[config.mk]
export PLATFORM = asap7
export DESIGN_NAME = apb4_mst
export DESIGN_NICKNAME = d
export VERILOG_FILES = /design/src/rtl/apb4_mst_pkg.sv /design/src/rtl/apb4_mst_tmo.sv /design/src/rtl/dffer.sv /design/src/rtl/apb4_mst.sv
export SDC_FILE = /design/constraint.sdc
export NUM_CORES = 1
export LEC_CHECK = 0
export BUFFER_PORTS_ARGS = -buffer_cell BUFx3_ASAP7_75t_R
export CAP_MARGIN = 10
export CORE_ASPECT_RATIO = 0.9
export CORE_MARGIN = 1
export CORE_UTILIZATION = 30
export CORNER = TC
export CTS_CLUSTER_DIAMETER = 30
export DETAILED_ROUTE_END_ITERATION = 8
export HOLD_SLACK_MARGIN = 6.0
export PLACE_DENSITY = 0.59
export SYNTH_ARGS = -nofsm -noshare
export SYNTH_HDL_FRONTEND = slang
export SYNTH_SLANG_ARGS = --single-unit
[constraint.sdc]
# times in ps, capacitances in fF
create_clock -name apb4_pclk -period 645 [get_ports apb4_pclk]
set_input_delay 96.75 -clock apb4_pclk [delete_from_list [all_inputs] [get_ports apb4_pclk]]
set_output_delay 96.75 -clock apb4_pclk [all_outputs]
set_load 0.5 [all_outputs]
[src/rtl/apb4_mst_pkg.sv]
`default_nettype none
// ============================================================================
// Module   : apb4_mst_pkg
// Brief    : Shared state encoding and constants for the APB4 initiator.
// Revision : 1.0 - initial release
// ============================================================================
package apb4_mst_pkg;

    localparam int c_apb4_pprot_width = 3;

    typedef enum logic [1:0] {
        IDLE   = 2'd0,
        SETUP  = 2'd1,
        ACCESS = 2'd2,
        RESP   = 2'd3
    } apb4_state_e;

endpackage
`default_nettype wire

[src/rtl/apb4_mst_tmo.sv]
`default_nettype none
// ============================================================================
// Module   : apb4_mst_tmo
// Brief    : Loadable saturating PREADY timeout counter; limit 0 disables.
// Revision : 1.0 - initial release
// ============================================================================
module apb4_mst_tmo #(
    parameter int TMO_WIDTH = 8
) (
    input  logic                 clk,
    input  logic                 rst_n,
    input  logic                 i_clr,
    input  logic                 i_load,
    input  logic                 i_en,
    input  logic [TMO_WIDTH-1:0] i_limit,
    output logic                 o_expire
);

    localparam logic [TMO_WIDTH-1:0] c_one = {{(TMO_WIDTH-1){1'b0}}, 1'b1};

    logic [TMO_WIDTH-1:0] r_cnt;
    logic [TMO_WIDTH-1:0] r_limit;

    always_ff @(posedge clk or negedge rst_n) begin
        if (!rst_n) begin
            r_cnt   <= '0;
            r_limit <= '0;
        end else begin
            if (i_load) begin
                r_limit <= i_limit;
            end
            // Saturate at all-ones so a disabled timeout never wraps into a match.
            if (i_clr) begin
                r_cnt <= '0;
            end else if (i_en && (r_cnt != '1)) begin
                r_cnt <= r_cnt + c_one;
            end
        end
    end

    assign o_expire = (r_limit != '0) && (r_cnt == (r_limit - c_one));

endmodule
`default_nettype wire

[src/rtl/dffer.sv]
`default_nettype none
// ============================================================================
// Module   : dffer
// Brief    : Enable flop bank with asynchronous active-low reset to zero.
// Revision : 1.0 - initial release
// ============================================================================
module dffer #(
    parameter int WIDTH = 1
) (
    input  logic             clk,
    input  logic             rst_n,
    input  logic             i_en,
    input  logic [WIDTH-1:0] i_d,
    output logic [WIDTH-1:0] o_q
);

    always_ff @(posedge clk or negedge rst_n) begin
        if (!rst_n) begin
            o_q <= '0;
        end else if (i_en) begin
            o_q <= i_d;
        end
    end

endmodule
`default_nettype wire

[src/rtl/apb4_mst.sv]
`default_nettype none
// ============================================================================
// Module   : apb4_mst
// Brief    : APB4 initiator bridging a valid/ready command/response stream.
// Revision : 1.0 - initial release
// ============================================================================
module apb4_mst
    import apb4_mst_pkg::*;
#(
    parameter int ADDR_WIDTH = 32,
    parameter int DATA_WIDTH = 32,
    parameter int TMO_WIDTH  = 8
) (
    input  logic                          apb4_pclk,
    input  logic                          apb4_presetn,
    input  logic                          cmd_valid_i,
    output logic                          cmd_ready_o,
    input  logic                          cmd_write_i,
    input  logic [ADDR_WIDTH-1:0]         cmd_addr_i,
    input  logic [DATA_WIDTH-1:0]         cmd_wdata_i,
    input  logic [DATA_WIDTH/8-1:0]       cmd_strb_i,
    input  logic [c_apb4_pprot_width-1:0] cmd_prot_i,
    output logic                          rsp_valid_o,
    input  logic                          rsp_ready_i,
    output logic [DATA_WIDTH-1:0]         rsp_rdata_o,
    output logic                          rsp_err_o,
    output logic                          rsp_tmo_o,
    input  logic [TMO_WIDTH-1:0]          tmo_cyc_i,
    output logic                          busy_o,
    output logic [ADDR_WIDTH-1:0]         apb4_paddr,
    output logic [c_apb4_pprot_width-1:0] apb4_pprot,
    output logic                          apb4_psel,
    output logic                          apb4_penable,
    output logic                          apb4_pwrite,
    output logic [DATA_WIDTH-1:0]         apb4_pwdata,
    output logic [DATA_WIDTH/8-1:0]       apb4_pstrb,
    input  logic                          apb4_pready,
    input  logic [DATA_WIDTH-1:0]         apb4_prdata,
    input  logic                          apb4_pslverr
);

    localparam int c_strb_width = DATA_WIDTH / 8;
    localparam int c_ctl_width  = 1 + ADDR_WIDTH + c_apb4_pprot_width;
    localparam int c_rsp_width  = DATA_WIDTH + 2;

    apb4_state_e r_state;
    apb4_state_e w_state_nxt;
    logic        r_psel;
    logic        r_penable;
    logic        r_rsp_valid;
    logic        r_cmd_ready;
    logic        w_psel_nxt;
    logic        w_penable_nxt;
    logic        w_rsp_valid_nxt;
    logic        w_cmd_ready_nxt;
    logic        w_cmd_hs;
    logic        w_rsp_hs;
    logic        w_expire;
    logic        w_done;

    logic [c_ctl_width-1:0]  w_ctl_d;
    logic [c_ctl_width-1:0]  w_ctl_q;
    logic [c_strb_width-1:0] w_strb_d;
    logic [c_rsp_width-1:0]  w_rsp_d;
    logic [c_rsp_width-1:0]  w_rsp_q;

    assign w_cmd_hs = cmd_valid_i && r_cmd_ready;
    assign w_rsp_hs = r_rsp_valid && rsp_ready_i;
    assign w_done   = (r_state == ACCESS) && (apb4_pready || w_expire);

    always_comb begin
        w_state_nxt = r_state;
        case (r_state)
            IDLE:    if (w_cmd_hs) w_state_nxt = SETUP;
            SETUP:   w_state_nxt = ACCESS;
            ACCESS:  if (apb4_pready || w_expire) w_state_nxt = RESP;
            RESP:    if (w_rsp_hs) w_state_nxt = IDLE;
            default: w_state_nxt = IDLE;
        endcase
        // Handshake/bus strobes are registered from the next state so reset forces them low.
        w_psel_nxt      = (w_state_nxt == SETUP) || (w_state_nxt == ACCESS);
        w_penable_nxt   = (w_state_nxt == ACCESS);
        w_rsp_valid_nxt = (w_state_nxt == RESP);
        w_cmd_ready_nxt = (w_state_nxt == IDLE);
    end

    always_ff @(posedge apb4_pclk or negedge apb4_presetn) begin
        if (!apb4_presetn) begin
            r_state     <= IDLE;
            r_psel      <= 1'b0;
            r_penable   <= 1'b0;
            r_rsp_valid <= 1'b0;
            r_cmd_ready <= 1'b0;
        end else begin
            r_state     <= w_state_nxt;
            r_psel      <= w_psel_nxt;
            r_penable   <= w_penable_nxt;
            r_rsp_valid <= w_rsp_valid_nxt;
            r_cmd_ready <= w_cmd_ready_nxt;
        end
    end

    assign w_ctl_d  = {cmd_write_i, cmd_addr_i, cmd_prot_i};
    assign w_strb_d = cmd_write_i ? cmd_strb_i : '0;

    dffer #(.WIDTH(c_ctl_width)) u_ctl_reg (
        .clk   (apb4_pclk),
        .rst_n (apb4_presetn),
        .i_en  (w_cmd_hs),
        .i_d   (w_ctl_d),
        .o_q   (w_ctl_q)
    );

    // Write data only loads on writes so PWDATA stays quiet across reads.
    dffer #(.WIDTH(DATA_WIDTH)) u_wdata_reg (
        .clk   (apb4_pclk),
        .rst_n (apb4_presetn),
        .i_en  (w_cmd_hs && cmd_write_i),
        .i_d   (cmd_wdata_i),
        .o_q   (apb4_pwdata)
    );

    dffer #(.WIDTH(c_strb_width)) u_strb_reg (
        .clk   (apb4_pclk),
        .rst_n (apb4_presetn),
        .i_en  (w_cmd_hs),
        .i_d   (w_strb_d),
        .o_q   (apb4_pstrb)
    );

    assign w_rsp_d = {
        (apb4_pready && !apb4_pwrite) ? apb4_prdata : {DATA_WIDTH{1'b0}},
        apb4_pready ? apb4_pslverr : 1'b1,
        !apb4_pready
    };

    dffer #(.WIDTH(c_rsp_width)) u_rsp_reg (
        .clk   (apb4_pclk),
        .rst_n (apb4_presetn),
        .i_en  (w_done),
        .i_d   (w_rsp_d),
        .o_q   (w_rsp_q)
    );

    apb4_mst_tmo #(.TMO_WIDTH(TMO_WIDTH)) u_tmo (
        .clk      (apb4_pclk),
        .rst_n    (apb4_presetn),
        .i_clr    (w_cmd_hs),
        .i_load   (w_cmd_hs),
        .i_en     (r_state == ACCESS),
        .i_limit  (tmo_cyc_i),
        .o_expire (w_expire)
    );

    assign {apb4_pwrite, apb4_paddr, apb4_pprot} = w_ctl_q;
    assign {rsp_rdata_o, rsp_err_o, rsp_tmo_o}   = w_rsp_q;

    assign cmd_ready_o  = r_cmd_ready;
    assign rsp_valid_o  = r_rsp_valid;
    assign apb4_psel    = r_psel;
    assign apb4_penable = r_penable;
    assign busy_o       = (r_state != IDLE);

endmodule
`default_nettype wire

==> impl_metrics.tcl, run 1 <==
set metrics [dict create \
    netlist_top_cells_area "DFFASRHQNx1 57%, AO21x1 8.6%, NOR2x1 7.2%" \
    layout_min_cycle_time_ps 426.9 \
    maxCapViolCount 0 \
    die_area_um2 357.3 \
    hold_class "in2reg" \
    p_switching_mw 0.4087 \
    numClockSinks 128 \
    detailed_place_hpwl_um 1465 \
    drive_above_1_share_pct 31.32 \
    antenna-diode-count 0 \
    firstDrtPassIters 4 \
    cts_hold_repair.buffers 0 \
    clockPowerShare_pct 19.2 \
    worstReg2RegStart "u_tmo.r_limit[1]$_DFFE_PN0P_" \
    critPathCaptureType "flop" \
    postSynthAreaPerCell_um2 0.1455 \
    share_of_synthesized_area_occupied_by_flip_flops_and_latches_pct 56.63 \
    hp-start "cmd_wdata_i[4]" \
    timing.final.crit_share_pct 66.19 \
    dpl_worst_slack_ps 223.2 \
    startpoint "u_tmo.r_limit[1]$_DFFE_PN0P_" \
    num_rows 59 \
    yosys_warnings 1 \
    routed-wl-m4_um 280 \
    path_max_fanout 38 \
    worstSetupPathDepth 5 \
    ys_ff_latch 128 \
    floorplan.die.height_um 18.03 \
    global_route_wire_length_before_repair_um 3132 \
    drt_wl_total_um 2068 \
    ctsLongestPathBuffers 2 \
    buffers_on_ports 228 \
    ctsHtreeMaxLevel 4 \
    netlist_area_um2 85.69 \
    p_leak_nw 81.87 \
    crit_path_end "apb4_penable$_DFF_PN0_" \
    routed_via_density 6.119 \
    path_cells "AND5x1 -> AO21x1 -> AO33x2 -> OR5x1 -> OA211x2" \
    post-route-worst-setup-slack_ps 218.1 \
    worstPathBufferInverterCount 0 \
    timing.critical_path.required_ps 720 \
    globalRouteTotalUtil_pct 6.917 \
    setup.reg_to_reg.worst_slack_ps 218 \
    fraction_of_power_consumed_by_sequential_logic_pct 38.3 \
    dieWidth_um 19.81 \
    worstReg2RegEnd "apb4_penable$_DFF_PN0_" \
    outcome "complete, no violations" \
    final_util_pct 41.50 \
    slowest_stage "OR5x1" \
    top_level_ports 229 \
    worst_ir_drop_vdd_mv 2.680 \
    gp_congestion 0.5518 \
    overflow 0 \
    synthDistinctLibCells 30 \
    cts.reportedPaths.clkPinSlew_ps 18 \
    maximum_number_of_pins_on_one_net_before_global_route_repair 68 \
    cts_repair_resize_count 0 \
    drt_first_iter_violations 150 \
    placed_area_um2 112.3 \
    setup.worst_path.start_class "flop" \
    core_area_um2 283.0 \
    rsz_0062_raised_after_global_routing "no" \
    synth_top_cell_by_area "DFFASRHQNx1" \
    initial_core_util_pct 30.28 \
    m2Wirelength_um 837 \
    timing.critical_path.max_delay_family "simple AND/OR/NAND/NOR gates" \
    r2r.worst_path.cells 5 \
    tritoncts "done" \
    worstMarginPinSlew_ps 241.5 \
    setup_tns_ps 0 \
    m3_wirelength_um 844 \
    totalPowerFinal_mw 1.236 \
    syn-instance-count 589 \
    cts.root.buffer_cell "BUFx4" \
    vias 6505 \
    finalNetCount 1050 \
    antenna_left 0 \
    switching_share_pct 33.06 \
    insertion_delay_ps 84 \
    timing.final.hold_violations 0 \
    max_freq_mhz 2342 \
    cts_setup_buffers 0 \
    max_stage_delay_ps 132 \
    slew_headroom_pct 24.53 \
    power.combinational.fraction_pct 42.5 \
    synthesis_to_finish_area_growth_pct 37.06 \
    worstSetupPathType "reg2reg" \
    wl_per_cell_um 1.945 \
    maxSlewViolCount 0 \
    cts_buffers 17 \
    power.internal_mw 0.8275 \
    worst-endpoint-arrival_ps 502 \
    filler_cell_count 1456 \
    timing.final.setup_violations 0 \
    clock_skew_ps 5.231 \
    first_global_vias 5841 \
    drc 0 \
    power.density_nw_per_um2 10530 \
    final_cell_area_um2 117.4 \
    yosys.area.top_type_share_pct 56.63 \
]
[placed cells by master, fill, tap and decap left out, drive strengths merged, types with 3 or more instances in the layout]
master	netlist	final
BUF	36	252
INV	123	135
DFFASRHQN	128	128
TIEHI	1	128
AO21	84	84
NOR2	71	71
AND3	48	48
AO32	32	32
AND2	9	9
NAND2	8	8
XNOR2	8	8
OA21	7	7
OR2	5	5
AOI21	4	4
OR3	4	4
AND4	3	3
OR5	3	3
OR4	3	3
[final cells by class]
| class | count | area (µm²) | share of cell area, % |
|---|---|---|---|
| Clock buffer | 19 | 3.616 | 3.079 |
| Clock inverter | 13 | 1.516 | 1.291 |
| Inverter | 123 | 5.380 | 4.581 |
| Multi-Input combinational cell | 301 | 28.91 | 24.62 |
| Sequential cell | 128 | 48.52 | 41.32 |
| Tap cell | 118 | 3.441 | 2.930 |
| Tie cell | 128 | 5.599 | 4.767 |
| Timing Repair Buffer | 233 | 20.46 | 17.42 |
[through the flow]
stage	hold WS, ps	cells
3_3_place_gp	58.82	1031
4_1_cts	28.21	1063
3_5_place_dp	59.76	1031
6_report	29.27	1063
5_1_grt	21.86	1063
2_1_floorplan	56.45	716
[kinds of logic (layout without fill, tap and decap cells)]
kind of cell	after synthesis	in the layout	share of synthesized area, %
flops	128	128	56.63
simple gates	157	157	16.39
xor+xnor	10	10	1.923
other cells	1	128	0.05105
buf+inv	159	388	9.580
compound gates	134	134	15.43
[layer usage]
metal	track usage, %	share of wire (%)	vias up
M1	-	-	2458
M2	16.38	40	3491
M3	11.51	41	435
M4	4.206	14	119
M5	2.538	5.1	2
M6	0	0	0
M7	0	0	-
[synthesized netlist by cell type]
| master | number |
|---|---|
| OR3x1 | 4 |
| BUFx4f | 1 |
| OAI21x1 | 2 |
| NAND3x1 | 1 |
| AND5x1 | 2 |
| XOR2x2 | 2 |
| XNOR2x1 | 3 |
| BUFx6f | 2 |
| OR4x1 | 3 |
| OA21x2 | 7 |
| BUFx2 | 32 |
| XNOR2x2 | 5 |
| AND4x1 | 3 |
| NAND2x1 | 8 |
| OA211x2 | 2 |
| AND3x1 | 48 |
| OR2x2 | 5 |
| OR5x1 | 3 |
| TIEHIx1 | 1 |
| DFFASRHQNx1 | 128 |
| AOI21x1 | 4 |
| AO33x2 | 1 |
| AO21x1 | 84 |
| AND2x2 | 9 |
| INVx1 | 123 |
| NOR2x1 | 71 |
| AOI22x1 | 1 |
| AO32x1 | 32 |
| BUFx3 | 1 |
| AOI221x1 | 1 |
[how the worst min path moves through the flow]
stage | endpoint | slack [ps] | cells after the start
4_1_cts | u_rsp_reg.o_q[1]$_DFFE_PN0P_ | 28 | 3
3_5_place_dp | u_rsp_reg.o_q[0]$_DFFE_PN0P_ | 60 | 1
2_1_floorplan | u_rsp_reg.o_q[0]$_DFFE_PN0P_ | 56 | 1
3_3_place_gp | u_rsp_reg.o_q[0]$_DFFE_PN0P_ | 59 | 1
5_1_grt | u_wdata_reg.o_q[8]$_DFFE_PN0P_ | 22 | 2
6_report | u_wdata_reg.o_q[4]$_DFFE_PN0P_ | 29 | 2
[power by group through the flow]
stage                     registers (mW)  logic (mW)  clock network (mW)
final                              0.473       0.526               0.237
after global routing               0.481       0.558               0.250
after CTS                          0.474       0.532               0.242
after detailed placement           0.478       0.530                   0
after global placement             0.477       0.529                   0
after floorplan                    0.468       0.330                   0
[sequential cells by signal, summed over array words and instances, names as in the netlist]
name             count
rsp_valid_o          1
r_state              2
u_tmo.r_limit        8
u_tmo.r_cnt          8
u_wdata_reg.o_q     32
apb4_psel            1
u_strb_reg.o_q       4
cmd_ready_o          1
u_rsp_reg.o_q       34
apb4_penable         1
u_ctl_reg.o_q       36
Power figures use the tool's default switching activity.
==> run 2: changes to the inputs <==
Clock period 645 ps to 430 ps, I/O delays scaled along.
==> run 2 against run 1 <==
  * Non-clock buffer count rose by 105
  * First-iteration DRC count is 2.7% higher
  * Via count is 8.1% higher
  * Sequential power grew 50%
  * Critical endpoint unchanged
  * Largest cell class unchanged
==> impl_metrics.tcl, run 2 (same netlist as run 1, synthesis figures left out) <==
set metrics [dict create \
    first_global_vias 6460 \
    globalRouteTotalUtil_pct 7.158 \
    cts_setup_buffers 0 \
    buffers_on_ports 228 \
    dpl_worst_slack_ps 82.71 \
    synthesis_to_finish_area_growth_pct 46.35 \
    top_level_ports 229 \
    switching_share_pct 33.01 \
    finalNetCount 1155 \
    global_route_wire_length_before_repair_um 3252 \
    maximum_number_of_pins_on_one_net_before_global_route_repair 68 \
    worst_ir_drop_vdd_mv 3.627 \
    cts_buffers 17 \
    initial_core_util_pct 30.28 \
    p_leak_nw 90.17 \
    num_rows 59 \
    outcome "complete, no violations" \
    worstSetupPathType "reg2reg" \
    mostFrequentLayoutCell "BUFx3" \
    firstDrtPassIters 4 \
    ctsLongestPathBuffers 2 \
    cts.reportedPaths.clkPinSlew_ps 17 \
    power.combinational.fraction_pct 43.2 \
    power.density_nw_per_um2 14950 \
    setup_tns_ps 0 \
    worst-endpoint-arrival_ps 431 \
    critPathCaptureType "flop" \
    die_area_um2 357.3 \
    largestRegisters "u_ctl_reg.o_q: 36 flops, u_rsp_reg.o_q: 34 flops, u_wdata_reg.o_q: 32 flops" \
    post-route-worst-setup-slack_ps 73.24 \
    timing.final.hold_violations 0 \
    maxSlewViolCount 0 \
    overflow 0 \
    setup.reg_to_reg.worst_slack_ps 73 \
    timing.critical_path.required_ps 504 \
    wl_per_cell_um 1.821 \
    numClockSinks 128 \
    routed_via_density 6.023 \
    detailed_place_hpwl_um 1515 \
    clockPowerShare_pct 18.9 \
    ctsHtreeMaxLevel 4 \
    p_switching_mw 0.6189 \
    clock_skew_ps 7.716 \
    hold_class "in2reg" \
    antenna-diode-count 0 \
    slew_headroom_pct 44.37 \
    drc 0 \
    max_freq_mhz 2803 \
    max_flop_register "u_ctl_reg.o_q" \
    layout_min_cycle_time_ps 356.8 \
    filler_cell_count 1452 \
    power.internal_mw 1.256 \
    path_max_fanout 38 \
    core_area_um2 283.0 \
    insertion_delay_ps 86 \
    drt_first_iter_violations 154 \
    gp_congestion 0.5670 \
    dieWidth_um 19.81 \
    timing.final.setup_violations 0 \
    fraction_of_power_consumed_by_sequential_logic_pct 37.9 \
    antenna_left 0 \
    mostFrequentLayoutCells "233 x BUFx3, 128 x DFFASRHQNx1, 128 x TIEHIx1" \
    number_of_flip_flops_under_the_largest_register_name 36 \
    r2r.worst_path.cells 6 \
    rsz_0062_raised_after_global_routing "no" \
    drt_wl_total_um 2127 \
    maxCapViolCount 0 \
    worstMarginPinSlew_ps 178.0 \
    vias 7035 \
    setup.worst_path.start_class "flop" \
    tritoncts "done" \
    cts.root.buffer_cell "BUFx4" \
    drive_above_1_share_pct 38.19 \
    floorplan.die.height_um 18.03 \
    hold-path-cell-count 3 \
    timing.final.crit_share_pct 82.97 \
]
run 2: power groups by stage:
| stage | clock network, mW | registers, mW | logic (mW) |
|---|---|---|---|
| 3_3_place_gp | 0 | 0.716 | 0.798 |
| 5_1_grt | 0.375 | 0.721 | 0.858 |
| 3_5_place_dp | 0 | 0.718 | 0.800 |
| 6_report | 0.355 | 0.711 | 0.809 |
| 2_1_floorplan | 0 | 0.701 | 0.495 |
| 4_1_cts | 0.362 | 0.711 | 0.814 |
run 2: repair_timing:
| action | CTS | global route |
|---|---|---|
| hold buffers | 72 | 27 |
| resized for setup | 0 | 0 |
| setup endpoints to repair | 0 | 0 |
| hold endpoints to repair | 72 | 27 |
run 2: cell type report:
class                   count  area, µm²  area share [%]
flip-flops and latches    128      48.52           38.69
multi-input cells         301      28.91           23.06
repair buffers            338      28.43           22.67
tie cells                 128      5.599           4.465
inverters                 123      5.380           4.290
clock buffers              19      3.616           2.883
well taps                 118      3.441           2.744
clock inverters            13      1.502           1.198
run 2: per-stage QoR:
step / hold slack, ps / util, % / instance area (µm²) / total power, mW / cells
finish: 11.49 / 44.31 / 125.4 / 1.875 / 1168
global route: 6.164 / 44.31 / 125.4 / 1.953 / 1168
CTS: 6.489 / 43.61 / 123.4 / 1.887 / 1141
detailed placement: 59.55 / 39.95 / 113.1 / 1.517 / 1037
global placement: 58.93 / 39.95 / 113.1 / 1.514 / 1037
floorplan: 43.34 / - / 91.24 / 1.197 / 716
run 2: per-layer routing:
layer | part of all wire (%) | GRT usage [%] | vias up | wire length, µm
M1 | - | - | 2667 | -
M2 | 38 | 16.10 | 3761 | 816
M3 | 42 | 12.43 | 484 | 903
M4 | 14 | 4.613 | 121 | 306
M5 | 4.7 | 2.607 | 2 | 100
M6 | 0 | 0 | 0 | 0
M7 | 0 | 0 | - | 0
run 2: path summary, 6_finish.rpt:
check	start	end
max in group asynchronous	apb4_presetn	u_rsp_reg.o_q[12]$_DFFE_PN0P_
min	cmd_addr_i[24]	u_ctl_reg.o_q[27]$_DFFE_PN0P_
max reg2reg	u_tmo.r_limit[1]$_DFFE_PN0P_	apb4_penable$_DFF_PN0_
min in group asynchronous	apb4_presetn	u_ctl_reg.o_q[24]$_DFFE_PN0P_
min reg2reg	u_rsp_reg.o_q[0]$_DFFE_PN0P_	u_rsp_reg.o_q[0]$_DFFE_PN0P_
max	u_tmo.r_limit[1]$_DFFE_PN0P_	apb4_penable$_DFF_PN0_
run 2: worst max-delay path: stages, from the launching register on:
cell and delay [ps]:
DFFASRHQNx1 82, AND5x1 47, AO21x1 26, AO33x2 39, OR5x1 47, BUFx3 44
OA211x2 58
